This run uses the ASAP7 PDK with modified .lib files. The gates' delay, capacitance and power values were changed, so the results differ from those of the original ASAP7. The other PDK files (.lef, .gds, wire RC) are unchanged.

===== src/rtl/load_store_unit.sv =====
// MEM-stage load/store engine: drives a word-addressed data bus with a req/ready handshake,
// stalls the pipeline while the access is in flight and returns the extended load result.
module load_store_unit #(
    parameter int unsigned TIMEOUT_CYCLES = 255
) (
    input  logic        clk,
    input  logic        rst,
    input  logic        mem_valid,
    input  logic        mem_read,
    input  logic        mem_write,
    input  logic [2:0]  func3,
    input  logic [31:0] addr,
    input  logic [31:0] store_data,
    output logic        dmem_req,
    output logic        dmem_we,
    output logic [31:0] dmem_addr,
    output logic [31:0] dmem_wdata,
    output logic [3:0]  dmem_be,
    input  logic        dmem_ready,
    input  logic [31:0] dmem_rdata,
    output logic        lsu_stall,
    output logic        lsu_done,
    output logic [31:0] load_data,
    output logic        lsu_err
);

    typedef enum logic [1:0] {
        S_IDLE,
        S_REQ,
        S_RESP
    } state_t;

    localparam logic [15:0] LP_TMO = 16'(TIMEOUT_CYCLES);

    state_t      r_state;
    state_t      w_state_nxt;
    logic [2:0]  r_func3;
    logic [1:0]  r_off;
    logic [15:0] r_cnt;

    logic        w_start;
    logic        w_legal;
    logic [31:0] w_wdata;
    logic [3:0]  w_be;
    logic [31:0] w_ext;
    logic [15:0] w_cnt_nxt;
    logic        w_timeout;
    logic [7:0]  w_byte;
    logic [15:0] w_half;

    assign w_start   = mem_valid & (mem_read | mem_write);
    assign w_cnt_nxt = r_cnt + 16'd1;
    assign w_timeout = (LP_TMO != 16'd0) && (w_cnt_nxt == LP_TMO);

    always_comb begin
        w_legal = 1'b1;
        case (func3)
            3'b000:  w_legal = 1'b1;
            3'b001:  w_legal = ~addr[0];
            3'b010:  w_legal = (addr[1:0] == 2'b00);
            3'b100:  w_legal = ~mem_write;
            3'b101:  w_legal = ~mem_write & ~addr[0];
            default: w_legal = 1'b0;
        endcase
        if (mem_read & mem_write) begin
            w_legal = 1'b0;
        end
    end

    // Store data is replicated across all lanes; byte enables select the target lane.
    always_comb begin
        w_wdata = '0;
        w_be    = '0;
        if (mem_write) begin
            case (func3[1:0])
                2'b00: begin
                    w_wdata = {4{store_data[7:0]}};
                    w_be    = 4'b0001 << addr[1:0];
                end
                2'b01: begin
                    w_wdata = {2{store_data[15:0]}};
                    w_be    = addr[1] ? 4'b1100 : 4'b0011;
                end
                default: begin
                    w_wdata = store_data;
                    w_be    = 4'b1111;
                end
            endcase
        end
    end

    always_comb begin
        w_byte = dmem_rdata[8*r_off +: 8];
        w_half = r_off[1] ? dmem_rdata[31:16] : dmem_rdata[15:0];
        case (r_func3)
            3'b000:  w_ext = {{24{w_byte[7]}}, w_byte};
            3'b001:  w_ext = {{16{w_half[15]}}, w_half};
            3'b100:  w_ext = {24'd0, w_byte};
            3'b101:  w_ext = {16'd0, w_half};
            default: w_ext = dmem_rdata;
        endcase
    end

    always_comb begin
        w_state_nxt = r_state;
        lsu_stall   = 1'b0;
        case (r_state)
            S_IDLE: begin
                if (w_start && w_legal) begin
                    lsu_stall   = 1'b1;
                    w_state_nxt = S_REQ;
                end
            end
            S_REQ: begin
                lsu_stall = 1'b1;
                if (dmem_ready || w_timeout) begin
                    w_state_nxt = S_RESP;
                end
            end
            S_RESP: begin
                w_state_nxt = S_IDLE;
            end
            default: begin
                w_state_nxt = S_IDLE;
            end
        endcase
    end

    always_ff @(posedge clk) begin
        if (rst) begin
            r_state    <= S_IDLE;
            r_func3    <= '0;
            r_off      <= '0;
            r_cnt      <= '0;
            dmem_req   <= 1'b0;
            dmem_we    <= 1'b0;
            dmem_addr  <= '0;
            dmem_wdata <= '0;
            dmem_be    <= '0;
            lsu_done   <= 1'b0;
            lsu_err    <= 1'b0;
            load_data  <= '0;
        end else begin
            r_state  <= w_state_nxt;
            lsu_done <= 1'b0;
            lsu_err  <= 1'b0;
            case (r_state)
                S_IDLE: begin
                    if (w_start) begin
                        if (w_legal) begin
                            r_func3    <= func3;
                            r_off      <= addr[1:0];
                            r_cnt      <= '0;
                            dmem_req   <= 1'b1;
                            dmem_we    <= mem_write;
                            dmem_addr  <= {addr[31:2], 2'b00};
                            dmem_wdata <= w_wdata;
                            dmem_be    <= w_be;
                        end else begin
                            lsu_err <= 1'b1;
                        end
                    end
                end
                S_REQ: begin
                    if (dmem_ready) begin
                        dmem_req <= 1'b0;
                        lsu_done <= 1'b1;
                        if (!dmem_we) begin
                            load_data <= w_ext;
                        end
                    end else begin
                        r_cnt <= w_cnt_nxt;
                        if (w_timeout) begin
                            dmem_req  <= 1'b0;
                            lsu_err   <= 1'b1;
                            load_data <= '0;
                        end
                    end
                end
                default: begin
                end
            endcase
        end
    end

endmodule


===== config.mk =====
export PLATFORM = asap7
export DESIGN_NAME = load_store_unit
export DESIGN_NICKNAME = d
export VERILOG_FILES = /design/src/rtl/load_store_unit.sv
export SDC_FILE = /design/constraint.sdc
export NUM_CORES = 1
export LEC_CHECK = 0
export ABC_AREA = 1
export BUFFER_PORTS_ARGS = -buffer_cell BUFx4_ASAP7_75t_R
export CAP_MARGIN = 20
export CORE_UTILIZATION = 55
export CORNER = TC
export DETAILED_ROUTE_END_ITERATION = 16
export PLACE_DENSITY = 0.83
export SKIP_LAST_GASP = 1
export SYNTH_ARGS = -nofsm -noshare
export SYNTH_HDL_FRONTEND = slang
export SYNTH_SLANG_ARGS = --single-unit
export TC_NLDM_LIB_FILES = /design/modified/asap7sc7p5t_AO_RVT_TT_nldm_211120.lib /design/modified/asap7sc7p5t_INVBUF_RVT_TT_nldm_220122.lib /design/modified/asap7sc7p5t_OA_RVT_TT_nldm_211120.lib /design/modified/asap7sc7p5t_SIMPLE_RVT_TT_nldm_211120.lib /design/modified/asap7sc7p5t_SEQ_RVT_TT_nldm_220123.lib
export TNS_END_PERCENT = 50

===== constraint.sdc =====
# times in ps, capacitances in fF
create_clock -name clk -period 400 [get_ports clk]
set_input_delay 80 -clock clk [delete_from_list [all_inputs] [get_ports clk]]
set_output_delay 80 -clock clk [all_outputs]
set_load 5 [all_outputs]

===== asap7_excerpts/config.mk =====
# From asap7/config.mk (excerpt)
# The design's config.mk overrides what is set with ?=.
export DONT_USE_CELLS          = *x1p*_ASAP7* *xp*_ASAP7*
export DONT_USE_CELLS          += SDF* ICG*
export IO_PLACER_H             ?= M4
export IO_PLACER_V             ?= M5
export MIN_ROUTING_LAYER       ?= M2
export MIN_CLK_ROUTING_LAYER   ?= M4
export MAX_ROUTING_LAYER       ?= M7

===== asap7_excerpts/tech.lef =====
# From asap7/lef/asap7_tech_1x_201209.lef (excerpt)
LAYER M1
  TYPE ROUTING ;
  DIRECTION VERTICAL ;
  PITCH 0.036 ;
  WIDTH 0.018 ;
END M1
LAYER M2
  TYPE ROUTING ;
  DIRECTION HORIZONTAL ;
  WIDTH 0.018 ;
  PITCH 0.045 0.036 ;
END M2
LAYER M3
  TYPE ROUTING ;
  DIRECTION VERTICAL ;
  PITCH 0.036 ;
  WIDTH 0.018 ;
END M3
LAYER M4
  TYPE ROUTING ;
  DIRECTION HORIZONTAL ;
  PITCH 0.048 ;
  WIDTH 0.024 ;
END M4
LAYER M5
  TYPE ROUTING ;
  DIRECTION VERTICAL ;
  PITCH 0.048 ;
  WIDTH 0.024 ;
END M5
LAYER M6
  TYPE ROUTING ;
  DIRECTION HORIZONTAL ;
  PITCH 0.064 ;
  WIDTH 0.032 ;
END M6
LAYER M7
  TYPE ROUTING ;
  DIRECTION VERTICAL ;
  PITCH 0.064 ;
  WIDTH 0.032 ;
  TYPE ROUTING ;
  DIRECTION VERTICAL ;
END M7
# From asap7/lef/asap7sc7p5t_28_R_1x_220121a.lef (excerpt)
SITE asap7sc7p5t
  CLASS CORE ;
  SIZE 0.054 BY 0.270 ;
END asap7sc7p5t

===== asap7_excerpts/setRC.tcl =====
# From asap7/setRC.tcl (excerpt)
# kohm/um and fF/um, for estimates until the routed wires are extracted.
set_layer_rc -layer M2 -resistance 4.62311E-02 -capacitance 1.84542E-01
set_layer_rc -layer M3 -resistance 3.63251E-02 -capacitance 1.53955E-01
set_layer_rc -layer M4 -resistance 2.03083E-02 -capacitance 1.89434E-01
set_layer_rc -layer M5 -resistance 1.93005E-02 -capacitance 1.71593E-01
set_layer_rc -layer M6 -resistance 1.18619E-02 -capacitance 1.76146E-01
set_layer_rc -layer M7 -resistance 1.25311E-02 -capacitance 1.47030E-01
set_wire_rc -signal -resistance 3.23151E-02 -capacitance 1.73323E-01
set_wire_rc -clock -resistance 5.13971E-02 -capacitance 1.44549E-01

===== asap7_excerpts/modified/cells.lib =====
/* Modified .lib (not the original ASAP7 values) */
/* An excerpt, not the whole library; the values are the modified ones that the flow read. It holds,
   for a selection of cell families, the type with the most total area after synthesis of run 1.
   Some cells of the worst setup path after layout of run 1 are included. Some of that path's arcs
   have their delay table, with only the index points near the path's slews and loads. Further
   tables are examples, with their first few index points only. All files have the units and
   conditions of the first. Everything else is left out. */
/* /design/modified/asap7sc7p5t_AO_RVT_TT_nldm_211120.lib (modified) */
library (asap7sc7p5t_AO_RVT_TT_nldm_211120) {
  delay_model : table_lookup;
  capacitive_load_unit (1,ff);
  leakage_power_unit : "1pW";
  time_unit : "1ps";
  voltage_unit : "1V";
  nom_voltage : 0.7;
  lu_table_template (delay_template_7x7_x1) {
    variable_1 : input_net_transition;
    variable_2 : total_output_net_capacitance;
  }
  cell (AO21x1_ASAP7_75t_R) {
    area : 0.08748;
    leakage_power () {
      value : 64.3065;
    }
    pin (Y) {
      direction : output;
      function : "(A1 * A2) + (B)";
      timing () {
        related_pin : "A1";
        timing_sense : positive_unate;
        timing_type : combinational;
        cell_rise (delay_template_7x7_x1) {
          index_1 ("5, 10");
          index_2 ("0.72, 1.44, 2.88");
          values ( \
            "15.4822, 18.521, 24.0427", \
            "16.511, 19.5483, 25.0649" \
          );
        }
      }
    }
    pin (A1) {
      direction : input;
      capacitance : 0.67835;
    }
    pin (A2) {
      direction : input;
      capacitance : 0.695424;
    }
    pin (B) {
      direction : input;
      capacitance : 0.696299;
    }
  }
}
/* /design/modified/asap7sc7p5t_INVBUF_RVT_TT_nldm_220122.lib (modified) */
library (asap7sc7p5t_INVBUF_RVT_TT_nldm_211120) {
  lu_table_template (delay_template_7x7_x1) {
    variable_1 : input_net_transition;
    variable_2 : total_output_net_capacitance;
  }
  power_lut_template (power_template_7x7_x1) {
    variable_1 : input_transition_time;
    variable_2 : total_output_net_capacitance;
  }
  cell (BUFx2_ASAP7_75t_R) {
    area : 0.0729;
    leakage_power () {
      value : 114.598;
    }
    pin (Y) {
      direction : output;
      function : "A";
    }
    pin (A) {
      direction : input;
      capacitance : 0.59305;
    }
  }
  cell (BUFx4_ASAP7_75t_R) {
    area : 0.10206;
    pin (Y) {
      direction : output;
      function : "A";
      timing () {
        related_pin : "A";
        timing_sense : positive_unate;
        timing_type : combinational;
        cell_rise (delay_template_7x7_x1) {
          index_1 ("5, 10");
          index_2 ("11.52, 23.04, 46.08");
          values ( \
            "29.3337, 39.6076, 59.553", \
            "30.8179, 41.1015, 61.0622" \
          );
        }
        cell_fall (delay_template_7x7_x1) {
          index_1 ("10, 20, 40");
          index_2 ("2.88, 5.76, 11.52");
          values ( \
            "23.9889, 27.1066, 32.2145", \
            "27.0663, 30.1948, 35.3051", \
            "33.464, 36.5885, 41.6899" \
          );
        }
      }
    }
    pin (A) {
      direction : input;
      capacitance : 0.598014;
    }
  }
  cell (INVx1_ASAP7_75t_R) {
    area : 0.04374;
    leakage_power () {
      value : 47.5777;
    }
    pin (Y) {
      direction : output;
      function : "!A";
      timing () {
        related_pin : "A";
        timing_sense : negative_unate;
        timing_type : combinational;
        cell_fall (delay_template_7x7_x1) {
          index_1 ("20, 40, 80, 160");
          index_2 ("0.72, 1.44, 2.88, 5.76, 11.52");
          values ( \
            "6.4679, 8.55955, 11.7771, 17.7261, 29.6954", \
            "8.49216, 11.4065, 15.7332, 22.4314, 34.3392", \
            "11.1088, 15.1795, 21.2458, 30.1712, 43.5432", \
            "14.4118, 19.9929, 28.3939, 40.7861, 58.9627" \
          );
        }
      }
      internal_power () {
        related_pin : "A";
        rise_power (power_template_7x7_x1) {
          index_1 ("5, 10");
          index_2 ("0.72, 1.44");
          values ( \
            "0.117929, 0.121014", \
            "0.11275, 0.115661" \
          );
        }
      }
    }
    pin (A) {
      direction : input;
      capacitance : 0.756312;
    }
  }
}
/* /design/modified/asap7sc7p5t_OA_RVT_TT_nldm_211120.lib (modified) */
library (asap7sc7p5t_OA_RVT_TT_nldm_211120) {
  lu_table_template (delay_template_7x7_x1) {
    variable_1 : input_net_transition;
    variable_2 : total_output_net_capacitance;
  }
  cell (OAI21x1_ASAP7_75t_R) {
    area : 0.11664;
    leakage_power () {
      value : 131.68;
    }
    pin (Y) {
      direction : output;
      function : "(!A1 * !A2) + (!B)";
      timing () {
        related_pin : "A1";
        timing_sense : negative_unate;
        timing_type : combinational;
        cell_rise (delay_template_7x7_x1) {
          index_1 ("40, 80");
          index_2 ("1.44, 2.88");
          values ( \
            "14.7984, 19.084", \
            "19.4643, 25.1719" \
          );
        }
      }
    }
    pin (A1) {
      direction : input;
      capacitance : 1.435;
    }
    pin (A2) {
      direction : input;
      capacitance : 1.22872;
    }
    pin (B) {
      direction : input;
      capacitance : 1.61339;
    }
  }
}
/* /design/modified/asap7sc7p5t_SIMPLE_RVT_TT_nldm_211120.lib (modified) */
library (asap7sc7p5t_SIMPLE_RVT_TT_nldm_211120) {
  lu_table_template (delay_template_7x7_x1) {
    variable_1 : input_net_transition;
    variable_2 : total_output_net_capacitance;
  }
  power_lut_template (power_template_7x7_x1) {
    variable_1 : input_transition_time;
    variable_2 : total_output_net_capacitance;
  }
  cell (AND2x2_ASAP7_75t_R) {
    area : 0.08748;
    leakage_power () {
      value : 139.301;
    }
    pin (Y) {
      direction : output;
      function : "(A * B)";
      timing () {
        related_pin : "A";
        timing_sense : positive_unate;
        timing_type : combinational;
        cell_rise (delay_template_7x7_x1) {
          index_1 ("5, 10, 20");
          index_2 ("1.44, 2.88");
          values ( \
            "13.3427, 15.8031", \
            "14.1744, 16.6274", \
            "15.7595, 18.2083" \
          );
        }
      }
    }
    pin (A) {
      direction : input;
      capacitance : 0.483326;
    }
    pin (B) {
      direction : input;
      capacitance : 0.526322;
    }
  }
  cell (NAND2x1_ASAP7_75t_R) {
    area : 0.08748;
    pin (Y) {
      direction : output;
      function : "(!A) + (!B)";
      timing () {
        related_pin : "B";
        timing_sense : negative_unate;
        timing_type : combinational;
        cell_fall (delay_template_7x7_x1) {
          index_1 ("40, 80");
          index_2 ("1.44, 2.88");
          values ( \
            "9.63254, 13.2052", \
            "12.1911, 17.1116" \
          );
        }
      }
    }
    pin (A) {
      direction : input;
      capacitance : 1.24763;
    }
    pin (B) {
      direction : input;
      capacitance : 1.24782;
    }
  }
  cell (NAND3x1_ASAP7_75t_R) {
    area : 0.16038;
    leakage_power () {
      value : 50.304;
    }
    pin (Y) {
      direction : output;
      function : "(!A) + (!B) + (!C)";
      internal_power () {
        related_pin : "C";
        rise_power (power_template_7x7_x1) {
          index_1 ("5, 10, 20");
          index_2 ("0.72, 1.44");
          values ( \
            "0.407982, 0.407942", \
            "0.400265, 0.402189", \
            "0.395948, 0.394037" \
          );
        }
      }
    }
    pin (A) {
      direction : input;
      capacitance : 1.62991;
    }
    pin (B) {
      direction : input;
      capacitance : 1.58802;
    }
    pin (C) {
      direction : input;
      capacitance : 1.52208;
    }
  }
  cell (NOR2x2_ASAP7_75t_R) {
    area : 0.1458;
    leakage_power () {
      value : 141.148;
    }
    pin (Y) {
      direction : output;
      function : "(!A * !B)";
      timing () {
        related_pin : "A";
        timing_sense : negative_unate;
        timing_type : combinational;
        cell_rise (delay_template_7x7_x1) {
          index_1 ("5, 10");
          index_2 ("1.44, 2.88");
          values ( \
            "8.5765, 11.2069", \
            "9.94803, 12.5955" \
          );
        }
      }
    }
    pin (A) {
      direction : input;
      capacitance : 2.60657;
    }
    pin (B) {
      direction : input;
      capacitance : 2.76862;
    }
  }
  cell (OR3x1_ASAP7_75t_R) {
    area : 0.08748;
    leakage_power () {
      value : 71.1263;
    }
    pin (Y) {
      direction : output;
      function : "(A) + (B) + (C)";
      timing () {
        related_pin : "A";
        timing_sense : positive_unate;
        timing_type : combinational;
        cell_rise (delay_template_7x7_x1) {
          index_1 ("5, 10");
          index_2 ("0.72, 1.44");
          values ( \
            "12.7725, 15.7104", \
            "14.3812, 17.3135" \
          );
        }
      }
    }
    pin (A) {
      direction : input;
      capacitance : 0.632915;
    }
    pin (B) {
      direction : input;
      capacitance : 0.591776;
    }
    pin (C) {
      direction : input;
      capacitance : 0.592082;
    }
  }
  cell (TIELOx1_ASAP7_75t_R) {
    area : 0.04374;
    leakage_power () {
      value : 1.19202;
    }
    pin (L) {
      direction : output;
      function : "0";
    }
  }
  cell (XOR2x2_ASAP7_75t_R) {
    area : 0.16038;
    leakage_power () {
      value : 102.897;
    }
    pin (Y) {
      direction : output;
      function : "(A * !B) + (!A * B)";
      timing () {
        related_pin : "A";
        timing_sense : positive_unate;
        timing_type : combinational;
        when : "!B";
        cell_rise (delay_template_7x7_x1) {
          index_1 ("5, 10, 20");
          index_2 ("1.44, 2.88, 5.76");
          values ( \
            "14.1104, 16.5034, 20.6047", \
            "14.8493, 17.2407, 21.3419", \
            "16.2194, 18.5997, 22.6866" \
          );
        }
      }
    }
    pin (A) {
      direction : input;
      capacitance : 1.40888;
    }
    pin (B) {
      direction : input;
      capacitance : 1.48721;
    }
  }
}
/* /design/modified/asap7sc7p5t_SEQ_RVT_TT_nldm_220123.lib (modified) */
library (asap7sc7p5t_SEQ_RVT_TT_nldm_220123) {
  lu_table_template (delay_template_7x7) {
    variable_1 : input_net_transition;
    variable_2 : total_output_net_capacitance;
  }
  power_lut_template (passive_power_template_7x1) {
    variable_1 : input_transition_time;
  }
  cell (DFFHQNx1_ASAP7_75t_R) {
    area : 0.2916;
    leakage_power () {
      value : 170.005;
    }
    pin (QN) {
      direction : output;
      function : "IQN";
      timing () {
        related_pin : "CLK";
        timing_sense : non_unate;
        timing_type : rising_edge;
        cell_rise (delay_template_7x7) {
          index_1 ("5, 10");
          index_2 ("0.72, 1.44, 2.88");
          values ( \
            "29.5379, 32.6079, 37.6078", \
            "30.6251, 33.6985, 38.6995" \
          );
        }
      }
    }
    pin (CLK) {
      direction : input;
      capacitance : 0.59342;
      internal_power () {
        when : "(!D * !QN)";
        fall_power (passive_power_template_7x1) {
          index_1 ("5, 10");
          values ( \
            "0.723035, 0.71871" \
          );
        }
      }
    }
    pin (D) {
      direction : input;
      capacitance : 0.698528;
    }
    ff (IQN,IQNN) {
      clocked_on : "CLK";
      next_state : "!D";
    }
  }
}

Results with the modified .lib:
# --- The excerpt's cells in the synthesized netlist of run 1 ---
synth_cells_by_type:
  columns: ["lib_cell", "count", "total_area_um2"]
  rows:
  - ["DFFHQNx1", 125, 36.450]
  - ["NAND3x1", 72, 11.547]
  - ["NAND2x1", 104, 9.098]
  - ["INVx1", 186, 8.136]
  - ["OAI21x1", 44, 5.132]
  - ["AO21x1", 53, 4.636]
  - ["BUFx2", 39, 2.843]
  - ["AND2x2", 18, 1.575]
  - ["OR3x1", 15, 1.312]
  - ["NOR2x2", 5, 0.729]
  - ["XOR2x2", 3, 0.481]
  - ["TIELOx1", 1, 0.044]
  - ["other types (21)", 218, 25.442]
  - ["all cells", 883, 107.425]

# --- Slew, load and delay along the final worst setup path of run 1 ---
# Extracted parasitics: loads include the wires, and delays are computed at the effective capacitance, not at the whole load.
layout_path_start:
  path_kind: "in2out"
  input_arrival_ps: 80.0
layout_path_arcs:
  columns: ["lib_cell", "arc", "edges", "input_wire_delay_ps", "in_slew_ps", "fanout", "output_load_fF", "arc_delay_ps", "out_arrival_ps"]
  rows:
  - ["BUFx4", "A to Y", "rise to rise", 0.0, 0.1, 23, 19.26, 33.1, 113.1]
  - ["INVx1", "A to Y", "rise to fall", 1.9, 45.7, 10, 9.18, 30.3, 145.3]
  - ["OAI21x1", "A1 to Y", "fall to rise", 0.6, 46.0, 2, 2.45, 18.5, 164.4]
  - ["INVx1", "A to Y", "rise to fall", 0.3, 22.7, 1, 1.34, 8.6, 173.3]
  - ["NAND2x1", "B to Y", "fall to rise", 0.1, 9.4, 6, 7.51, 21.1, 194.5]
  - ["NAND2x1", "B to Y", "rise to fall", 0.4, 42.9, 2, 2.20, 11.6, 206.5]
  - ["BUFx4", "A to Y", "fall to fall", 0.4, 14.5, 1, 5.13, 27.6, 234.5]
layout_capture:
  t_arrival_ps: 234.9
  required_time_ps: 320.0
  slack_ps: 85.1

Results with the modified .lib:
==> flow_summary.ini, run 1 <==
[min_path]
worst_hold_path_type = in2reg
worstHoldPathCells = 2

[grt]
grt_remaining_overflow = 0
globalRouteTotalUtil_pct = 11.2
maximum_number_of_pins_on_one_net_before_global_route_repair = 112
wire_length_of_the_first_global_routing_pass_mm = 3.73
via_count_of_the_first_global_routing_pass = 7697

[timing]
period_share_pct = 78.7
f_max_mhz = 3180
drv_slew = 0
setup_total_neg_slack_ps = 0
layout_min_cycle_time_ps = 315
timing.clock.skew_ps = 5.86
final_hold_viol_count = 0
worst-slew-pin-transition_ps = 293
finalSetupViolations = 0
rsz0062_at_grt = false
timing.slew.headroom_pct = 8.43

[power]
total_leakage_power_nw = 98.5
power_density_nw_per_um2 = 8410
irDropWorstVdd_v = 0.00304

[yosys]
synth_instances = 883
yosys_warnings = 1
postSynthRegisterBits = 125
synth_async_sr_flop_share_pct = 0
synth_area_per_cell_um2 = 0.122
most_used_flip_flop_cell_after_synthesis = DFFHQNx1
synth.cell_area_um2 = 107
synth.distinct_cells = 33
post_synthesis_sequential_area_ratio_pct = 33.9

[die]
core.rowCount = 51
design.portCount = 210
start_util_pct = 56.0
chipHeight_um = 16.0
die_w_um = 16.0
design.core.area_um2 = 192
die_area_um2 = 255

[worst_setup_path]
critPathSlowestCell = BUFx4
crit_path_cell_trace = BUFx4 -> INVx1 -> OAI21x1 -> INVx1 -> NAND2x1 -> NAND2x1 -> BUFx4
worst-path-stages = 7
worst-endpoint-arrival_ps = 235
worst_r2r_path_depth = 13
worstSetupPathType = in2out
max_stage_delay_ps = 33
timing.critical_path.required_ps = 320
setup.reg_to_reg.worst_slack_ps = 106
path_buf_inv = 4
cpLargestDelayFamily = buffers and inverters
crit_fanout = 23
nature_of_the_critical_path_startpoint = input pin
critical_path.endpoint_type = output pin

[drt]
drt_pre_antenna_iters = 4
drt_iter0_drc = 215
route.detailed.drc = 0
post_drt_via_cell_ratio = 6.73
remaining_antenna_violation_count_after_routing = 0
drt_wl_total_mm = 2.35
wl_per_cell_um = 1.99
via_count = 7943

[layout]
stdcell_area_um2 = 133
layout.nets = 1171
mostFrequentLayoutCell = BUFx4
num_antenna_cells = 0
layout_common_cells = BUFx4, INVx1, DFFHQNx1
syn_to_final_growth_pct = 23.9
final_layout_size_suffix_gt1_share_pct = 37.5

[outcome]
run_status = finished, final reports clean

[clock_network]
cts_root_buffer = BUFx4
cts_made_buffers = 17
ctsLongestPathBuffers = 2
cts_sinks = 125
tritoncts = done
level_count_of_the_clock_h_tree = 4
hold_buffers = 0
clk_latency_ps = 75
cts_setup_buffers = 0
post_cts_resize_count = 0
clkSlewWorstSetupHoldPaths_ps = 17

[placed_design]
postPlaceCellArea_um2 = 128
globalplace.congestion = 0.603
portBuffers = 207
dp_hpwl_mm = 1.75

[job]
maxCapViolCount = 0
## report_power, final
part / switching [mW] / internal, mW
Sequential: 0.00985 / 0.489
Clock: 0.211 / 0.212
Combinational: 0.111 / 0.0875
Total: 0.331 / 0.788
## path summary, 6_finish.rpt
path                                       startpoint                         end
worst min-delay path                         addr[23]  dmem_addr[23]$_SDFFE_PP0P_
worst min register to register  r_cnt[3]$_SDFFE_PP0P_       r_cnt[3]$_SDFFE_PP0P_
worst max-delay path                         func3[1]                   lsu_stall
worst max register to register  r_cnt[2]$_SDFFE_PP0P_   load_data[9]$_SDFFE_PP0P_
## cell families (layout without fill, tap and decap cells)
family                    Yosys count  in the layout  share of synthesized area [%]
and+or+nand+nor                   272            272                           30.4
DFF                               125            125                           33.9
buffers and inverters             276            471                           14.0
AOI/OAI and AO/OA                 205            205                           21.0
other                               1              2                         0.0407
xor gates and xnor gates            4              4                          0.611
## per-stage QoR
stage	setup slack [ps]	utilization, %	total power [mW]	instances	hold WS, ps
after floorplan	128	-	0.651	884	43.0
after global placement	76.0	66.7	0.710	1149	44.1
after detailed placement	74.4	66.7	0.710	1149	45.2
after CTS	86.1	69.4	1.12	1181	32.6
after global routing	78.9	69.4	1.14	1181	29.0
final	85.1	69.4	1.12	1181	32.5
## Yosys cell counts, types with 15 or more instances
cell        n  area (um2)
AO32x1     37        4.32
AND2x2     18        1.57
NAND2x1   104        9.10
INVx1     186        8.14
NAND3x1    72        11.5
OR3x1      15        1.31
DFFHQNx1  125        36.5
BUFx2      39        2.84
AO21x1     53        4.64
OA211x2    37        4.32
NAND2x2    35        5.10
INVx2      34        1.98
OAI21x1    44        5.13
## metal layers
metal  share of wire, %  GRT usage, %  wire length (um)  vias up
M7                    0             0                 0        -
M6                    0             0                 0        0
M5                  2.8          2.97                67        2
M4                   17          8.24               408       84
M3                   44          20.1              1040      570
M2                   36          23.9               837     4106
M1                    -             -                 -     3181
## flip-flops by register name, indices dropped and copies added, names as in the netlist
| name | cells |
|---|---|
| r_off | 2 |
| lsu_err | 1 |
| r_cnt | 16 |
| load_data | 32 |
| dmem_req | 1 |
| r_state | 2 |
| dmem_be | 4 |
| dmem_wdata | 32 |
| dmem_addr | 30 |
| lsu_done | 1 |
| dmem_we | 1 |
| r_func3 | 3 |
## layout make-up
type / instances / area [um2]
Tap cell: 102 / 2.97
Sequential cell: 125 / 36.5
Clock inverter: 13 / 1.55
Tie cell: 2 / 0.0875
Fill cell: 980 / 58.7
Inverter: 222 / 10.3
Multi-Input combinational cell: 481 / 55.9
Timing Repair Buffer: 217 / 22.4
Clock buffer: 19 / 3.56
Power figures use the tool's default switching activity.
==> run 2: changes to the inputs <==
Settings changed: CORE_UTILIZATION 55 to 50, PLACE_DENSITY 0.83 to 0.79.
Clock period 400 ps to 270 ps, I/O delays scaled along.
Results with the modified .lib:
==> run 2 against run 1 <==
  * Register-to-register slack worse by 96 ps
  * Sequential share of layout area down 0.50 points
  * Non-clock buffer count grew 20
  * Die area increased by 8.7%
  * Largest cell class unchanged
==> flow_summary.ini, run 2 (synthesis results as in run 1) <==
[outcome]
run_status = finished, final reports clean

[drt]
route.detailed.drc = 0
post_drt_via_cell_ratio = 6.71
wl_per_cell_um = 2.01
via_count = 8087
drt_wl_total_mm = 2.42
drt_iter0_drc = 184
remaining_antenna_violation_count_after_routing = 0
drt_pre_antenna_iters = 4

[clock_network]
cts_root_buffer = BUFx4
clkSlewWorstSetupHoldPaths_ps = 17
cts_sinks = 125
level_count_of_the_clock_h_tree = 4
cts_made_buffers = 17
clk_latency_ps = 75
ctsLongestPathBuffers = 2
hold_buffers = 0
tritoncts = done

[grt]
maximum_number_of_pins_on_one_net_before_global_route_repair = 53
globalRouteTotalUtil_pct = 10.6
grt_remaining_overflow = 0
via_count_of_the_first_global_routing_pass = 7632
wire_length_of_the_first_global_routing_pass_mm = 3.80

[worst_setup_path]
crit_path_cell_trace = NOR2x2 -> AND2x4 -> NAND3x2 -> INVx4 -> NAND2x2 -> NAND2x2 -> NAND3x2 -> NOR2x2 -> NAND2x1 -> OAI21x1 -> BUFx6f -> NAND2x2 -> NAND3x1 -> INVx2
critical_path.endpoint_type = register
critPathSlowestCell = DFFHQNx1
r2r_start = r_cnt[2]$_SDFFE_PP0P_
max_stage_delay_ps = 44
worstSetupPathType = reg2reg
worst_r2r_path_depth = 14
timing.critical_path.required_ps = 335
nature_of_the_critical_path_startpoint = register
crit_fanout = 9
critPathMostFrequentCell = NAND2x2
worst-endpoint-arrival_ps = 324
crit-reg2reg-capture = load_data[5]$_SDFFE_PP0P_
setup.reg_to_reg.worst_slack_ps = 11

[die]
die_w_um = 16.7
die_area_um2 = 277
design.portCount = 210
chipHeight_um = 16.7
core.rowCount = 53
start_util_pct = 51.5
design.core.area_um2 = 209

[timing]
layout_min_cycle_time_ps = 259
drv_slew = 0
setup_total_neg_slack_ps = 0
period_share_pct = 96.0
finalSetupViolations = 0
final_hold_viol_count = 0
rsz0062_at_grt = true
timing.clock.skew_ps = 5.47
f_max_mhz = 3860
timing.slew.headroom_pct = 56.3
worst-slew-pin-transition_ps = 140

[layout]
final_layout_size_suffix_gt1_share_pct = 38.7
mostFrequentLayoutCell = BUFx4
num_antenna_cells = 0
stdcell_area_um2 = 136
syn_to_final_growth_pct = 26.3
final_non_filler_cell_total = 1205
layout_common_cells = BUFx4, INVx1, DFFHQNx1
layout_top_registers = dmem_wdata (32), load_data (32), dmem_addr (30)
layout.nets = 1191

[power]
p_total_mw = 1.65
total_leakage_power_nw = 102
power_density_nw_per_um2 = 12200
irDropWorstVdd_v = 0.00476

[min_path]
worst_hold_path_type = in2reg
hold_start = addr[20]
worstHoldPathCells = 2
hold_end = dmem_addr[20]$_SDFFE_PP0P_

[placed_design]
portBuffers = 207
placed_cells_incl_taps = 1173
globalplace.congestion = 0.586
postPlaceCellArea_um2 = 130
dp_hpwl_mm = 1.86

[job]
maxCapViolCount = 0
[run 2: layout make-up]
class / count / area [um2]
Fill cell: 1144 / 73.0
Multi-Input combinational cell: 481 / 55.9
Sequential cell: 125 / 36.5
Timing Repair Buffer: 237 / 24.4
Inverter: 222 / 10.3
Clock buffer: 18 / 3.44
Tap cell: 106 / 3.09
Clock inverter: 14 / 1.97
Tie cell: 2 / 0.0875
[run 2: what timing repair did]
action | CTS | global route
setup buffers | 0 | 0
setup endpoints to repair | 0 | 13
resized for setup | 0 | 4
[run 2: metrics by stage]
stage	utilization (%)	worst slack (ps)	hold slack, ps
5_1_grt	65.0	-0.929	3.49
6_report	65.0	10.7	7.97
3_5_place_dp	62.4	11.9	42.0
4_1_cts	65.0	5.52	6.89
3_3_place_gp	62.4	14.0	41.2
2_1_floorplan	-	31.2	43.0
[run 2: worst max-delay path by stage]
stage / from / end / slack, ps / cells past startpoint
final: r_cnt[2]$_SDFFE_PP0P_ / load_data[5]$_SDFFE_PP0P_ / 11 / 14
after global routing: r_cnt[2]$_SDFFE_PP0P_ / load_data[14]$_SDFFE_PP0P_ / -0.9 / 14
after CTS: r_cnt[2]$_SDFFE_PP0P_ / load_data[28]$_SDFFE_PP0P_ / 6 / 14
after detailed placement: dmem_rdata[7] / load_data[29]$_SDFFE_PP0P_ / 12 / 12
after global placement: r_cnt[2]$_SDFFE_PP0P_ / load_data[28]$_SDFFE_PP0P_ / 14 / 14
after floorplan: r_cnt[2]$_SDFFE_PP0P_ / load_data[2]$_SDFFE_PP0P_ / 31 / 15
[run 2: worst max-delay path: cells and delay by family, from the launching register on]
family / cells / cell delay (ps)
buffers and inverters: 3 / 47
DFF: 1 / 44
AOI/OAI and AO/OA: 1 / 18
and+or+nand+nor: 10 / 132
[run 2: where the power goes]
group,switching [mW],total (mW),internal [mW]
Combinational,0.168,0.300,0.132
Sequential,0.0132,0.737,0.724
Clock,0.309,0.615,0.306
Total,0.490,1.65,1.16
[run 2: routing by layer]
layer	wire length [um]	vias up	GRT usage (%)	part of all wire (%)
M1	-	3222	-	-
M2	852	4185	22.7	35
M3	1080	612	19.0	44
M4	452	68	8.69	19
M5	41	0	1.94	1.7
M6	0	0	0	0
M7	0	-	0	0
==> run 3: changes to the inputs <==
Settings changed: ABC_AREA 1 to not set, CORE_UTILIZATION 50 to 49.
Results with the modified .lib:
==> run 3 against run 2 <==
  * The run now ends with setup timing unresolved
  * Largest cell class unchanged
  * Utilization rose by 0.22 points
  * Area after synthesis fell by 11%
  * Final area decreased by 7.7%
  * Largest power group unchanged
  * Fmax shrank 5.1%
  * Non-clock buffer count up 20
  * Register-to-register slack got worse by 14 ps
  * Total power shrank 1.9%
==> flow_summary.ini, run 3 <==
[outcome]
run_status = finished with violations
failed_checks = setup timing

[placed_design]
portBuffers = 207
postPlaceCellArea_um2 = 119
place_worst_setup_slack_ps = 1.33
globalplace.congestion = 0.584
dp_hpwl_mm = 1.77

[power]
share_clk_of_total_power_pct = 37.8
seq_power_share_pct = 44.8
netSwitchingPower_uw = 453
irDropWorstVdd_v = 0.00446
power_frac_comb_pct = 17.4
p_total_mw = 1.62
total_leakage_power_nw = 106
p_int_mw = 1.17
power_density_nw_per_um2 = 13000
switching_share_pct = 27.9

[worst_setup_path]
nature_of_the_critical_path_startpoint = register
r2r_start = r_cnt[3]$_SDFFE_PP0P_
critical_path.endpoint_type = register
cp-startpoint = r_cnt[3]$_SDFFE_PP0P_
setup.reg_to_reg.worst_slack_ps = -3
crit_fanout = 12
worst-endpoint-arrival_ps = 342
crit-reg2reg-capture = load_data[12]$_SDFFE_PP0P_
worstSetupPathType = reg2reg
worst_r2r_path_depth = 8
worstSetupEndpoint = load_data[12]$_SDFFE_PP0P_
timing.critical_path.required_ps = 338

[die]
die_area_um2 = 256
chipHeight_um = 16.0
core.rowCount = 51
design.portCount = 210
design.core.area_um2 = 192
die_w_um = 16.0
start_util_pct = 50.0

[timing]
rsz0062_at_grt = true
period_share_pct = 101
f_max_mhz = 3660
layout_min_cycle_time_ps = 273
timing.clock.skew_ps = 4.69
timing.slew.headroom_pct = 64.8
worst-slew-pin-transition_ps = 113
finalSetupViolations = 23
drv_slew = 0
setup_ws_ps = -3.17
final_hold_viol_count = 0

[drt]
drt_iter0_drc = 191
drt_wl_total_mm = 2.41
post_drt_via_cell_ratio = 7.18
wl_per_cell_um = 2.12
remaining_antenna_violation_count_after_routing = 0
via_count = 8150
routedLengthm2_um = 876
m4RoutedLength_um = 357
drt_pre_antenna_iters = 4
route.detailed.drc = 0
m3RoutedLength_mm = 1.09

[yosys]
netlist.area_leader.share_pct = 38.0
xor_and_xnor_area_share_after_synthesis_pct = 0.167
post_synthesis_sequential_area_ratio_pct = 38.0
yosys.area_share.adder_pct = 0
yosys_warnings = 1
synth.cells.most_frequent = INVx1, DFFHQNx1, AO21x1, BUFx2, OA211x2
synth_compound_gate_area_share_pct = 29.6
most_used_flip_flop_cell_after_synthesis = DFFHQNx1
synth.cell_area_um2 = 95.8
yosys.area.top_type = DFFHQNx1
synth_area_per_cell_um2 = 0.118
synth_comb_area_leader = compound AO/OA/AOI/OAI gates
post_synth_and_or_nand_nor_area_fraction_pct = 20.3
ys_top_cells_by_area = DFFHQNx1, AO21x1, INVx1
yosysMostFrequentCell = INVx1
synth_instances = 810
synth.distinct_cells = 34
synth_async_sr_flop_share_pct = 0
postSynthRegisterBits = 125

[clock_network]
cts_root_buffer = BUFx4
level_count_of_the_clock_h_tree = 4
ctsLongestPathBuffers = 2
cts_made_buffers = 17
cts_sinks = 125
clkSlewWorstSetupHoldPaths_ps = 15
hold_buffers = 0
clk_latency_ps = 74
tritoncts = done

[layout]
final_layout_size_suffix_gt1_share_pct = 45.5
mostFrequentLayoutCell = BUFx4
stdcell_area_um2 = 125
layout_common_cells = BUFx4, INVx1, DFFHQNx1
finish.utilization_pct = 65.2
fill_cells = 1058
syn_to_final_growth_pct = 30.6
layout.nets = 1125
num_antenna_cells = 0
layout_top_registers = dmem_wdata (32), load_data (32), dmem_addr (30)

[job]
maxCapViolCount = 0

[grt]
wire_length_of_the_first_global_routing_pass_mm = 3.73
maximum_number_of_pins_on_one_net_before_global_route_repair = 53
via_count_of_the_first_global_routing_pass = 7458
globalRouteTotalUtil_pct = 11.2
grt_remaining_overflow = 0

[min_path]
worst_hold_path_type = in2reg
[run 3: cell count changes in the layout (fill, tap and decap cells not counted), sizes merged, moves of 14 or more]
| cell | change |
|---|---|
| NAND3 | -78 |
| OA211 | +14 |
| OR3 | +32 |
| OAI21 | -18 |
| AO21 | +55 |
| NAND2 | -126 |
| AND2 | +21 |
| OA21 | +19 |
| BUF | +20 |
| AND4 | +33 |
| NOR2 | +29 |
| INV | -82 |
[run 3: worst min path at each step]
stage / startpoint / to / slack (ps) / cells after the start
final: store_data[3] / dmem_wdata[3]$_SDFFE_PP0P_ / 11 / 2
after global routing: store_data[4] / dmem_wdata[4]$_SDFFE_PP0P_ / 7 / 2
after CTS: store_data[3] / dmem_wdata[3]$_SDFFE_PP0P_ / 10 / 2
after detailed placement: load_data[1]$_SDFFE_PP0P_ / load_data[1]$_SDFFE_PP0P_ / 46 / 2
after global placement: load_data[1]$_SDFFE_PP0P_ / load_data[1]$_SDFFE_PP0P_ / 46 / 2
after floorplan: load_data[1]$_SDFFE_PP0P_ / load_data[1]$_SDFFE_PP0P_ / 44 / 2
[run 3: logic make-up (layout without fill, tap and decap cells)]
logic type             Yosys count  count (layout)
AND/OR/NAND/NOR                211             211
flip-flops                     125             125
AO/OA/AOI/OAI                  265             265
buffers and inverters          207             429
XOR/XNOR                         1               1
other                            1               2
[run 3: power groups by stage]
stage                     Sequential, mW  Clock (mW)  Combinational (mW)
final                              0.727       0.613               0.282
after global routing               0.726       0.635               0.291
after CTS                          0.727       0.616               0.281
after detailed placement           0.748           0               0.281
after global placement             0.748           0               0.280
after floorplan                    0.746           0               0.194
[run 3: area by class of cell]
cell class	instances	area (um2)	area share [%]
tie	2	0.0875	0.0699
inverter	140	6.14	4.91
clock buffer	18	3.44	2.75
sequential	125	36.5	29.1
timing repair buffer	257	26.1	20.8
clock inverter	14	1.97	1.57
tap	102	2.97	2.38
multi-input combinational	477	48.0	38.4
[run 3: worst max-delay path, cell delays in order (launching register included)]
cell	delay, ps
DFFHQNx1	34
OR5x1	55
BUFx3	21
OR3x1	33
AOI21x1	15
AND4x2	33
NOR2x2	19
BUFx6f	26
AO21x2	25
[run 3: through the flow]
stage	TNS (ps)	hold WS [ps]	std cells
after floorplan	-535	43.8	811
after global placement	0	46.0	1099
after detailed placement	0	45.6	1099
after CTS	0	9.83	1131
after global routing	-115	7.31	1135
final	-28.6	11.0	1135
[run 3: routing by layer]
layer	vias to the layer above	part of all wire, %	GRT usage (%)
M5	0	3.4	3.12
M7	-	0	0
M2	4249	36	24.4
M6	0	0	0
M4	115	15	6.53
M3	595	45	20.8
M1	3191	-	-
[run 3: what timing repair did]
action / CTS / global route
resized for setup: 1 / 1
setup buffers: 0 / 3
setup endpoints to repair: 1 / 31
gates cloned: 0 / 1
pin swaps: 0 / 1
